[config.mk]
export PLATFORM = ihp-sg13g2
export DESIGN_NAME = sseg_scan_ctrl
export DESIGN_NICKNAME = d
export VERILOG_FILES = /design/src/rtl/sseg_pkg.sv /design/src/rtl/sseg_hex_decode.sv /design/src/rtl/sseg_scan_ctrl.sv
export SDC_FILE = /design/constraint.sdc
export NUM_CORES = 1
export LEC_CHECK = 0
export BUFFER_PORTS_ARGS = -buffer_cell sg13g2_buf_2
export CORE_ASPECT_RATIO = 1.2
export CORE_MARGIN = 20
export CORE_UTILIZATION = 57
export CTS_CLUSTER_SIZE = 4
export DETAILED_ROUTE_END_ITERATION = 10
export PLACE_DENSITY = 0.82
export SYNTH_ARGS = -nofsm -noshare
export SYNTH_HDL_FRONTEND = slang
export SYNTH_HIERARCHICAL = 1
export SYNTH_SLANG_ARGS = --single-unit
[constraint.sdc]
create_clock -name clk -period 2.22 [get_ports clk]
set_clock_uncertainty 0.2 [all_clocks]
set_input_delay 0.333 -clock clk [delete_from_list [all_inputs] [get_ports clk]]
set_output_delay 0.333 -clock clk [all_outputs]
set_load 0.005 [all_outputs]
[src/rtl/sseg_pkg.sv]
`default_nettype none
// ============================================================================
// Module   : sseg_pkg
// Purpose  : Shared segment glyph constants and sizing helpers for the
//            seven-segment scan controller.
// Revision : 1.0
// ============================================================================
package sseg_pkg;

   // Active-high glyphs, bit0 = segment a .. bit6 = segment g
   localparam logic [6:0] SEG_0 = 7'h3F;
   localparam logic [6:0] SEG_1 = 7'h06;
   localparam logic [6:0] SEG_2 = 7'h5B;
   localparam logic [6:0] SEG_3 = 7'h4F;
   localparam logic [6:0] SEG_4 = 7'h66;
   localparam logic [6:0] SEG_5 = 7'h6D;
   localparam logic [6:0] SEG_6 = 7'h7D;
   localparam logic [6:0] SEG_7 = 7'h07;
   localparam logic [6:0] SEG_8 = 7'h7F;
   localparam logic [6:0] SEG_9 = 7'h6F;
   localparam logic [6:0] SEG_A = 7'h77;
   localparam logic [6:0] SEG_B = 7'h7C;
   localparam logic [6:0] SEG_C = 7'h39;
   localparam logic [6:0] SEG_D = 7'h5E;
   localparam logic [6:0] SEG_E = 7'h79;
   localparam logic [6:0] SEG_F = 7'h71;

   localparam logic [7:0] SEG_OFF = 8'hFF;

   function automatic int idx_width(input int n);
      return (n <= 2) ? 1 : $clog2(n);
   endfunction

endpackage
`default_nettype wire

[src/rtl/sseg_hex_decode.sv]
`default_nettype none
// ============================================================================
// Module   : sseg_hex_decode
// Purpose  : Combinational 4-bit hex to 7-bit active-high segment map.
// Revision : 1.0
// ============================================================================
module sseg_hex_decode
   import sseg_pkg::*;
(
   input  logic [3:0] i_nib,
   output logic [6:0] o_seg
);

   always_comb begin
      o_seg = SEG_0;
      case (i_nib)
         4'h0:    o_seg = SEG_0;
         4'h1:    o_seg = SEG_1;
         4'h2:    o_seg = SEG_2;
         4'h3:    o_seg = SEG_3;
         4'h4:    o_seg = SEG_4;
         4'h5:    o_seg = SEG_5;
         4'h6:    o_seg = SEG_6;
         4'h7:    o_seg = SEG_7;
         4'h8:    o_seg = SEG_8;
         4'h9:    o_seg = SEG_9;
         4'hA:    o_seg = SEG_A;
         4'hB:    o_seg = SEG_B;
         4'hC:    o_seg = SEG_C;
         4'hD:    o_seg = SEG_D;
         4'hE:    o_seg = SEG_E;
         default: o_seg = SEG_F;
      endcase
   end

endmodule
`default_nettype wire

[src/rtl/sseg_scan_ctrl.sv]
`default_nettype none
// ============================================================================
// Module   : sseg_scan_ctrl
// Purpose  : N-digit multiplexed seven-segment driver with PWM brightness and
//            frame-synchronous load. Define SSEG_LZB_EN for leading-zero blanking.
// Revision : 1.0
// ============================================================================
module sseg_scan_ctrl
   import sseg_pkg::*;
#(
   parameter int NUM_DIGITS = 4,
   parameter int PRESCALE   = 20000,
   parameter int DUTY_W     = 4
)(
   input  logic                    clk,
   input  logic                    rst,
   input  logic [4*NUM_DIGITS-1:0] value,
   input  logic [NUM_DIGITS-1:0]   dp_in,
   input  logic [NUM_DIGITS-1:0]   blank,
   input  logic                    load,
   input  logic [DUTY_W-1:0]       duty,
   output logic                    load_pending,
   output logic                    frame_tick,
   output logic [NUM_DIGITS-1:0]   an,
   output logic [7:0]              sseg
);

   localparam int IDX_W  = idx_width(NUM_DIGITS);
   localparam int SLOT_W = $clog2(PRESCALE);
   localparam logic [SLOT_W-1:0] c_slot_last = SLOT_W'(PRESCALE - 1);
   localparam logic [IDX_W-1:0]  c_idx_last  = IDX_W'(NUM_DIGITS - 1);

   logic [SLOT_W-1:0]       r_slot;
   logic [IDX_W-1:0]        r_idx;
   logic [DUTY_W-1:0]       r_pwm;
   logic [4*NUM_DIGITS-1:0] r_val;
   logic [NUM_DIGITS-1:0]   r_dp;
   logic [NUM_DIGITS-1:0]   r_blank;
   logic                    r_pend;
   logic                    r_tick;
   logic [NUM_DIGITS-1:0]   r_an;
   logic [7:0]              r_sseg;

   logic                    w_slot_wrap;
   logic                    w_frame_end;
   logic [3:0]              w_nib;
   logic                    w_dp_sel;
   logic                    w_blank_sel;
   logic                    w_lz_sel;
   logic [NUM_DIGITS-1:0]   w_lz;
   logic [6:0]              w_seg;
   logic [6:0]              w_seg_sel;
   logic                    w_lit;
   logic                    w_on;
   logic [NUM_DIGITS-1:0]   w_onehot;

   assign w_slot_wrap = (r_slot == c_slot_last);
   assign w_frame_end = w_slot_wrap && (r_idx == c_idx_last);

   always_comb begin
      w_nib       = 4'h0;
      w_dp_sel    = 1'b0;
      w_blank_sel = 1'b0;
      w_lz_sel    = 1'b0;
      for (int i = 0; i < NUM_DIGITS; i++) begin
         if (r_idx == IDX_W'(i)) begin
            w_nib       = r_val[4*i +: 4];
            w_dp_sel    = r_dp[i];
            w_blank_sel = r_blank[i];
            w_lz_sel    = w_lz[i];
         end
      end
   end

`ifdef SSEG_LZB_EN
   // A digit is a leading zero when it and every digit above it are zero
   always_comb begin
      logic v_zero;
      v_zero = 1'b1;
      w_lz   = '0;
      for (int i = NUM_DIGITS - 1; i >= 1; i--) begin
         v_zero  = v_zero & (r_val[4*i +: 4] == 4'h0);
         w_lz[i] = v_zero;
      end
   end
`else
   assign w_lz = '0;
`endif

   sseg_hex_decode u_hex (
      .i_nib (w_nib),
      .o_seg (w_seg)
   );

   // Suppressed leading zeros stay driven only if their decimal point is lit
   assign w_seg_sel = w_lz_sel ? 7'h00 : w_seg;
   assign w_lit     = (r_pwm < duty) || (&duty);
   assign w_on      = w_lit && !w_blank_sel && !(w_lz_sel && !w_dp_sel);
   assign w_onehot  = NUM_DIGITS'(1) << r_idx;

   always_ff @(posedge clk or posedge rst) begin
      if (rst) begin
         r_slot  <= '0;
         r_idx   <= '0;
         r_pwm   <= '0;
         r_val   <= '0;
         r_dp    <= '0;
         r_blank <= '0;
         r_pend  <= 1'b0;
         r_tick  <= 1'b0;
         r_an    <= '1;
         r_sseg  <= SEG_OFF;
      end else begin
         r_pwm  <= r_pwm + 1'b1;
         r_tick <= w_frame_end;

         if (w_slot_wrap) begin
            r_slot <= '0;
            r_idx  <= (r_idx == c_idx_last) ? '0 : r_idx + 1'b1;
         end else begin
            r_slot <= r_slot + 1'b1;
         end

         // A load arriving on the frame-end cycle itself is taken at once
         if (w_frame_end && (r_pend || load)) begin
            r_val   <= value;
            r_dp    <= dp_in;
            r_blank <= blank;
            r_pend  <= 1'b0;
         end else if (load) begin
            r_pend  <= 1'b1;
         end

         r_an   <= w_on ? ~w_onehot : '1;
         r_sseg <= w_on ? ~{w_dp_sel, w_seg_sel} : SEG_OFF;
      end
   end

   assign load_pending = r_pend;
   assign frame_tick   = r_tick;
   assign an           = r_an;
   assign sseg         = r_sseg;

endmodule
`default_nettype wire

==> impl_metrics.py, run 1 <==
metrics = {
    "die": {
        "die_y_um": 144.7,
        "std_cell_rows": 26,
        "initial_utilization_pct": 60.94,
        "nWellTaps": 0,
        "die_area_um2": 18400,
        "dieWidth_um": 127.2,
        "ios": 45,
        "core_area_um2": 8539,
    },
    "cts": {
        "cts-root-buf": "buf_4",
        "cts.sink_count": 59,
        "htree_levels": 4,
        "insertion_delay_ps": 320,
        "cts.path.max_buffers": 2,
        "path_clk_slew_ps": 30,
        "cts_setup_buffers": 0,
        "cts_tree": "done",
        "numCtsBuffers": 17,
        "cts-resized-gates": 0,
    },
    "sta": {
        "slew_headroom_pct": 87.33,
        "finalSetupViolCount": 0,
        "max_freq_mhz": 545.8,
        "period_share_pct": 82.52,
        "rsz0062_at_grt": "no",
        "tightestPinTransition_ps": 317.6,
        "drv_fanout": 1,
        "fin_tns_setup_ps": 0,
        "hold_viol": 0,
        "slew_violations": 0,
        "fin_crit_ps": 1832,
    },
    "logic_synthesis": {
        "yosys_register_bits": 59,
        "yosys.cell_types.count": 31,
        "yosysWarnings": 4,
        "ys.flop_type": "dfrbpq_1",
        "yosysSeqAreaShare_pct": 55.55,
        "syn_avg_cell_area_um2": 20.65,
        "yosys-top-cells-count": "59 x dfrbpq_1, 21 x mux2_1, 21 x nor2_1",
        "synth_area_leaders": "dfrbpq_1 56%, mux2_1 7.3%, xnor2_1 3.9%",
        "synthesis.nets": 283,
        "synth_top_area_cell": "dfrbpq_1",
        "synth.most_common_cell": "dfrbpq_1",
        "synthCells": 252,
        "netlist_area_um2": 5204,
        "synth_top_area_share_pct": 55.55,
    },
    "global_route": {
        "antenna_found_initial": 0,
        "grt_start_max_net_pins": 17,
        "grt_pass1_wl_um": 13460,
        "grt_use_total_pct": 6.595,
        "grt_overflow_total": 0,
        "grt_pass1_vias": 2139,
    },
    "worst_setup_path": {
        "required_ps": 2220,
        "arrival_ps": 1830,
        "critPathCaptureType": "flip-flop",
        "critPathMaxFanout": 8,
        "crit_type": "flip-flop to flip-flop",
        "start_kind": "flip-flop",
    },
    "route": {
        "dr.pass1.iters": 4,
        "wl_metal4_um": 271,
        "vias": 2059,
        "viasPerCell": 5.934,
        "wire_per_inst_um": 24.74,
        "drt_wl_total_um": 8586,
        "dr.first_iter.drc_count": 124,
        "drc": 0,
        "ant_nets": 0,
        "dr_wl_metal3_um": 3555,
        "wl_metal2_um": 4758,
    },
    "finish": {
        "area_growth_pct": 20.92,
        "finalCoreUtilization_pct": 73.69,
        "diodes": 0,
        "fillers": 346,
        "finalNetCount": 375,
        "drive_gt1_share_pct": 20.75,
    },
    "place": {
        "port_buffers": 44,
        "dp_hpwl_um": 6051,
        "gp_congestion": 0.5328,
    },
    "power_and_ir_drop": {
        "peakVddDrop_uv": 4814,
        "power_leakage_nw": 189.9,
        "p_per_area_nw_per_um2": 368.2,
        "power.total_mw": 2.317,
    },
    "outcome": {
        "violations": "max-fanout violations",
        "outcome": "complete, but fails checks",
    },
    "run": {
        "maxCapViolCount": 0,
    },
    "worst_hold_path": {
        "hold_class": "primary input to flip-flop",
    },
}
power breakdown:
| part | switching (mW) | internal, mW |
|---|---|---|
| logic | 0.0298 | 0.0399 |
| registers | 0.000430 | 1.41 |
| clock network | 0.284 | 0.547 |
| total | 0.315 | 2.00 |
area by class of cell:
class	instances	area [um2]	area share (%)
Clock inverter	5	27.22	0.4325
Sequential cell	59	2890	45.93
Multi-Input combinational cell	161	1985	31.55
Clock buffer	17	391.9	6.228
Inverter	20	108.9	1.730
Timing Repair Buffer	85	889.1	14.13
path summary, 6_finish.rpt:
check	startpoint	endpoint	slack [ps]	cells after the start
worst min-delay path	load	load_pending	20	3
min in group asynchronous	rst	r_slot[4]	180	2
worst max-delay path	r_idx[0]	r_dp[1]	390	6
worst max register to register	r_idx[0]	r_dp[1]	390	6
worst min register to register	r_pwm[3]	r_pwm[3]	100	1
max in group asynchronous	rst	r_val[1]	1110	4
flip-flops by register name, summed over array words and instances (netlist names):
signal / count
load_pending: 1
r_dp: 4
an: 4
r_idx: 2
frame_tick: 1
r_val: 16
r_slot: 15
r_blank: 4
sseg: 8
r_pwm: 4
worst max-delay path, cell delays in order (launching register included):
cell      delay [ps]
dfrbpq_1         350
buf_1            190
nand2_1           90
nor2_1           100
and4_1           280
buf_1            260
mux2_2           230
per-stage QoR:
stage               worst slack (ps)  area [um2]  hold WS (ps)  cells
detailed placement             424.4        5530         87.95    304
finish                         388.0        6292         21.62    347
global placement               523.9        5530         84.06    304
CTS                            397.5        6194         3.062    341
global route                   281.1        6292         5.707    347
floorplan                      444.3        5204         69.17    252
kinds of logic (layout without fill, tap and decap cells):
logic type | count (synthesis) | after routing | share of synthesized area [%]
simple gates | 84 | 84 | 14.82
buf+inv | 32 | 127 | 6.311
mux | 30 | 30 | 12.52
compound gates | 28 | 28 | 5.506
xor+xnor | 19 | 19 | 5.300
flops | 59 | 59 | 55.55
placed cells by master, fill, tap and decap left out:
cell           synthesis  final
nand4_1                5      5
nand2b_2               2      2
a21oi_1               14     14
xnor2_1               14     14
nand2b_1               6      6
inv_1                 20     25
a221oi_1               3      3
nand3_1               13     13
nor2b_1                4      4
or2_1                  1      1
dfrbpq_1              59     59
nor4_1                 2      2
dlygate4sd3_1          0     21
buf_1                  6     19
o21ai_1                4      4
nor2_2                 1      1
nor3_1                 5      5
nand2_1               13     13
and2_1                 5      5
and4_1                 3      3
buf_8                  3     16
buf_4                  1      1
buf_2                  0     45
mux2_2                 4      4
nor2b_2                1      1
a21o_1                 2      2
nor4_2                 2      2
xor2_1                 5      5
mux2_1                21     21
mux4_1                 5      5
nor2_1                21     21
a22oi_1                5      5
routing by layer:
layer | vias up | share of wire (%) | global-route usage (%)
Metal5 | - | 0 | 0
Metal4 | 0 | 3.2 | 0
Metal3 | 38 | 41 | 9.930
Metal2 | 906 | 55 | 17.22
Metal1 | 1115 | - | -
repair_timing:
action	CTS	global route
hold buffers	15	6
setup endpoints to repair	0	0
hold endpoints to repair	15	6
No activity file was read; power rests on OpenSTA's default activity.
==> run 2: changes to the inputs <==
==> constraint.sdc (replaced) <==
create_clock -name clk -period 1.85 [get_ports clk]
set_clock_uncertainty 0.2 [all_clocks]
set_input_delay 0.2775 -clock clk [delete_from_list [all_inputs] [get_ports clk]]
set_output_delay 0.2775 -clock clk [all_outputs]
set_load 0.005 [all_outputs]
==> run 2 against run 1 <==
Against the previous run: the flow still finishes with violations (max-fanout violations); register-to-register slack got worse by 260 ps; routed wire length rose by 7.6%; utilization increased by 1.2 points; global-route usage rose by 0.68 points; non-clock buffer count rose by 9; total power grew 21%; fmax rose by 6.1%; setup slack got worse by 260 ps; final cell count up 2.6%; largest power group unchanged.
==> impl_metrics.py, run 2 (synthesized netlist as in run 1, its figures left out) <==
metrics = {
    "power_and_ir_drop": {
        "power_leakage_nw": 188.1,
        "power.total_mw": 2.813,
        "peakVddDrop_uv": 5476,
        "p_per_area_nw_per_um2": 439.9,
    },
    "sta": {
        "whs_ps": 76.52,
        "period_share_pct": 93.35,
        "drv_fanout": 1,
        "tightestPinTransition_ps": 299.0,
        "finalSetupViolCount": 0,
        "slew_headroom_pct": 88.08,
        "hold_viol": 0,
        "fin_crit_ps": 1727,
        "layout_setup_ws_ps": 123.1,
        "fin_tns_setup_ps": 0,
        "rsz0062_at_grt": "no",
        "max_freq_mhz": 579.1,
        "slew_violations": 0,
    },
    "route": {
        "dr.pass1.iters": 4,
        "vias": 2153,
        "drc": 0,
        "drt_wl_total_um": 9238,
        "ant_nets": 0,
        "wire_per_inst_um": 25.95,
        "viasPerCell": 6.048,
        "dr.first_iter.drc_count": 100,
    },
    "worst_setup_path": {
        "r2r_slack_ps": 120,
        "critPathCaptureType": "flip-flop",
        "start_kind": "flip-flop",
        "arrival_ps": 1730,
        "critPathMaxFanout": 8,
        "crit_type": "flip-flop to flip-flop",
        "required_ps": 1860,
    },
    "outcome": {
        "outcome": "complete, but fails checks",
        "violations": "max-fanout violations",
    },
    "place": {
        "place_ws_ps": 177.7,
        "place_area_um2": 5567,
        "dp.cells": 309,
        "port_buffers": 44,
        "gp_congestion": 0.5299,
        "dp_hpwl_um": 5800,
    },
    "finish": {
        "largest_reg_flops": 16,
        "diodes": 0,
        "final_cell_mix": "59 x dfrbpq_1, 45 x buf_2, 25 x inv_1, 25 x dlygate4sd3_1, 24 x buf_1",
        "area_growth_pct": 22.87,
        "finalNetCount": 384,
        "final_cells": 356,
        "fillers": 326,
        "finalCoreUtilization_pct": 74.88,
        "register_area_um2": 2890,
        "largest-register": "r_val",
        "final_common_cell": "dfrbpq_1",
        "fin_area_um2": 6394,
        "drive_gt1_share_pct": 20.22,
        "multiInputGateArea_um2": 1985,
    },
    "global_route": {
        "grt_use_total_pct": 7.271,
        "antenna_found_initial": 0,
        "grt_pass1_wl_um": 14410,
        "grt_start_max_net_pins": 17,
        "grt_pass1_vias": 2147,
        "grt_overflow_total": 0,
    },
    "die": {
        "dieWidth_um": 127.2,
        "core_area_um2": 8539,
        "die_area_um2": 18400,
        "ios": 45,
        "die_y_um": 144.7,
        "std_cell_rows": 26,
        "nWellTaps": 0,
        "initial_utilization_pct": 60.94,
    },
    "cts": {
        "cts-root-buf": "buf_4",
        "insertion_delay_ps": 330,
        "path_clk_slew_ps": 30,
        "cts.path.max_buffers": 2,
        "htree_levels": 4,
        "numCtsBuffers": 17,
        "cts.sink_count": 59,
        "cts_tree": "done",
        "cts_setup_buffers": 0,
    },
    "worst_hold_path": {
        "hold_class": "primary input to flip-flop",
    },
    "run": {
        "maxCapViolCount": 0,
    },
}
[run 2: routing by layer]
| layer | vias up | GRT usage [%] | wire length (um) |
|---|---|---|---|
| Metal5 | - | 0 | 0 |
| Metal4 | 0 | 0.2982 | 260 |
| Metal3 | 27 | 10.18 | 3757 |
| Metal2 | 1002 | 19.66 | 5220 |
| Metal1 | 1124 | - | - |
[run 2: what timing repair did]
item                                   in CTS  in global routing
hold buffers                               25                  0
endpoints found under the hold margin      25                  0
resized for setup                           0                  0
[run 2: where the power goes]
part | internal (mW) | total [mW] | switching (mW)
clock | 0.658 | 1.02 | 0.365
sequential | 1.70 | 1.70 | 0.000555
combinational | 0.0530 | 0.0914 | 0.0383
total | 2.41 | 2.81 | 0.404
[run 2: worst paths after layout]
kind	cells past startpoint	end	from
max	5	r_val[0]	r_slot[0]
min	4	an[3]	duty[3]
max reg2reg	5	r_val[0]	r_slot[0]
min reg2reg	1	r_pwm[0]	r_pwm[0]
max in group asynchronous	4	sseg[6]	rst
min in group asynchronous	2	r_slot[2]	rst
[run 2: layout make-up]
class | count | share of cell area [%]
sequential | 59 | 45.20
multi-input combinational | 161 | 31.04
timing repair buffer | 94 | 15.49
clock buffer | 17 | 6.129
inverter | 20 | 1.703
clock inverter | 5 | 0.4257
[run 2: worst max-delay path, stage by stage (launching register included)]
cell and delay (ps):
dfrbpq_1 230, nand4_1 170, nor4_2 170, and4_1 330
buf_1 260, mux2_1 240
==> run 3: changes to the inputs <==
--- a/config.mk
+++ b/config.mk
@@ -6,12 +6,15 @@
 export NUM_CORES = 1
 export LEC_CHECK = 0
 export BUFFER_PORTS_ARGS = -buffer_cell sg13g2_buf_2
+export CAP_MARGIN = 10
+export CELL_PAD_IN_SITES_DETAIL_PLACEMENT = 1
+export CELL_PAD_IN_SITES_GLOBAL_PLACEMENT = 1
 export CORE_ASPECT_RATIO = 1.2
 export CORE_MARGIN = 20
-export CORE_UTILIZATION = 57
+export CORE_UTILIZATION = 47
 export CTS_CLUSTER_SIZE = 4
 export DETAILED_ROUTE_END_ITERATION = 10
-export PLACE_DENSITY = 0.82
+export PLACE_DENSITY_LB_ADDON = 0.1
 export SYNTH_ARGS = -nofsm -noshare
 export SYNTH_HDL_FRONTEND = slang
 export SYNTH_HIERARCHICAL = 1
==> constraint.sdc (replaced) <==
create_clock -name clk -period 1.72 [get_ports clk]
set_clock_uncertainty 0.2 [all_clocks]
set_input_delay 0.258 -clock clk [delete_from_list [all_inputs] [get_ports clk]]
set_output_delay 0.258 -clock clk [all_outputs]
set_load 0.005 [all_outputs]
==> run 3 against run 2 <==
Against the previous run: the run still ends with max-fanout violations unresolved; clock power increased by 9%; via count decreased by 4.7%; first-iteration DRC count increased by 9.0%; final cell count increased by 1.7%; combinational power increased by 12%; count of clock-buffer cells in the layout unchanged; fmax increased by 7.4%; die area increased by 15%; largest cell class unchanged.
==> impl_metrics.py, run 3 (synthesized netlist as in run 1, its figures left out) <==
metrics = {
    "outcome": {
        "outcome": "complete, but fails checks",
        "violations": "max-fanout violations",
    },
    "cts": {
        "cts.path.max_buffers": 2,
        "htree_levels": 4,
        "path_clk_slew_ps": 30,
        "cts-resized-gates": 0,
        "cts_tree": "done",
        "cts-root-buf": "buf_4",
        "insertion_delay_ps": 330,
        "cts.sink_count": 59,
        "numCtsBuffers": 17,
    },
    "global_route": {
        "antenna_found_initial": 0,
        "grt_use_total_pct": 6.588,
        "grt_pass1_wl_um": 14980,
        "grt_overflow_total": 0,
        "grt_pass1_vias": 2249,
        "grt_start_max_net_pins": 17,
    },
    "worst_setup_path": {
        "crit_type": "flip-flop to flip-flop",
        "cpPeakStageDelay_ps": 380,
        "critPathMaxFanout": 7,
        "path_cells": "mux4_1 -> buf_2 -> or2_1 -> a221oi_1 -> nand3_1 -> a21oi_1",
        "critPathSlowestCell": "mux4_1",
        "required_ps": 1720,
        "arrival_ps": 1610,
        "start_kind": "flip-flop",
        "critPathCaptureType": "flip-flop",
    },
    "place": {
        "dp.cells": 312,
        "dp_hpwl_um": 6934,
        "gp_congestion": 0.4840,
        "port_buffers": 44,
    },
    "finish": {
        "finalNetCount": 390,
        "fillers": 636,
        "register_area_um2": 2890,
        "largest-register": "r_val",
        "final_common_cell": "dfrbpq_1",
        "largest_reg_flops": 16,
        "multiInputGateArea_um2": 1985,
        "final_cell_mix": "59 x dfrbpq_1, 51 x buf_2, 25 x inv_1, 25 x dlygate4sd3_1, 22 x buf_1",
        "final_cells": 362,
        "drive_gt1_share_pct": 22.10,
        "diodes": 0,
        "area_growth_pct": 24.37,
    },
    "route": {
        "viasPerCell": 5.666,
        "wl_metal2_um": 5990,
        "vias": 2051,
        "drt_wl_total_um": 9386,
        "drc": 0,
        "ant_nets": 0,
        "wire_per_inst_um": 25.93,
        "wl_metal4_um": 30,
        "dr.pass1.iters": 4,
        "dr.first_iter.drc_count": 109,
        "dr_wl_metal3_um": 3349,
    },
    "sta": {
        "fin_crit_ps": 1608,
        "fin_tns_setup_ps": 0,
        "tightestPinTransition_ps": 406.4,
        "rsz0062_at_grt": "no",
        "period_share_pct": 93.51,
        "slew_violations": 0,
        "slew_headroom_pct": 83.79,
        "finalSetupViolCount": 0,
        "max_freq_mhz": 621.7,
        "hold_viol": 0,
        "drv_fanout": 1,
    },
    "power_and_ir_drop": {
        "power_leakage_nw": 262.9,
        "peakVddDrop_uv": 7305,
        "p_per_area_nw_per_um2": 468.8,
    },
    "die": {
        "die_area_um2": 21120,
        "ios": 45,
        "nWellTaps": 0,
        "initial_utilization_pct": 49.70,
        "die_y_um": 155.3,
        "std_cell_rows": 29,
        "dieWidth_um": 136.1,
        "core_area_um2": 10470,
    },
    "worst_hold_path": {
        "hold_class": "primary input to flip-flop",
    },
    "run": {
        "maxCapViolCount": 0,
    },
}
==> run 3: final timing paths <==
check,startpoint,end,slack (ps),depth (start not counted)
hold reg to reg,r_pwm[0],r_pwm[0],90,1
setup / recovery,r_idx[0],sseg[5],110,6
max in group asynchronous,rst,r_slot[6],730,5
setup reg to reg,r_idx[0],sseg[5],110,6
min in group asynchronous,rst,r_val[0],120,2
hold / removal,duty[3],sseg[7],60,4
==> run 3: metrics by stage <==
step	utilization (%)	total power, mW	area, um2	setup WS [ps]	hold WS [ps]
3_5_place_dp	53.68	1.911	5621	101.4	88.57
2_1_floorplan	-	1.867	5204	19.32	69.17
5_1_grt	61.81	3.118	6472	0.06939	61.18
6_report	61.81	3.034	6472	111.6	60.80
3_3_place_gp	53.54	1.908	5607	135.1	84.85
4_1_cts	61.58	3.058	6448	85.24	50.30
==> run 3: cell type report <==
class	count	area share, %
Clock buffer	17	6.056
Clock inverter	5	0.4205
Inverter	20	1.682
Multi-Input combinational cell	161	30.67
Sequential cell	59	44.66
Timing Repair Buffer	100	16.51
==> run 3: power breakdown <==
group	switching [mW]	internal (mW)	total, mW
Clock	0.398	0.708	1.11
Combinational	0.0405	0.0613	0.102
Sequential	0.000550	1.83	1.83
Total	0.439	2.59	3.03
==> run 3: timing repair <==
action	4_1_cts	5_1_grt
setup buffers	0	3
hold buffers	25	0
endpoints found under the setup margin	0	1
endpoints found under the hold margin	25	0
==> run 3: critical path: cells and delay by family, from the launching register on <==
family          cells  cell delay (ps)
mux                 1              380
flops               1              320
compound gates      2              230
simple gates        2              210
buf+inv             1              140
==> run 3: routing by layer <==
metal   up-vias  GRT usage (%)  part of all wire, %
Metal3       19          8.573                   36
Metal4        3              0                 0.32
Metal1     1134              -                    -
Metal2      895          18.93                   64
Metal5        -              0                 0.17
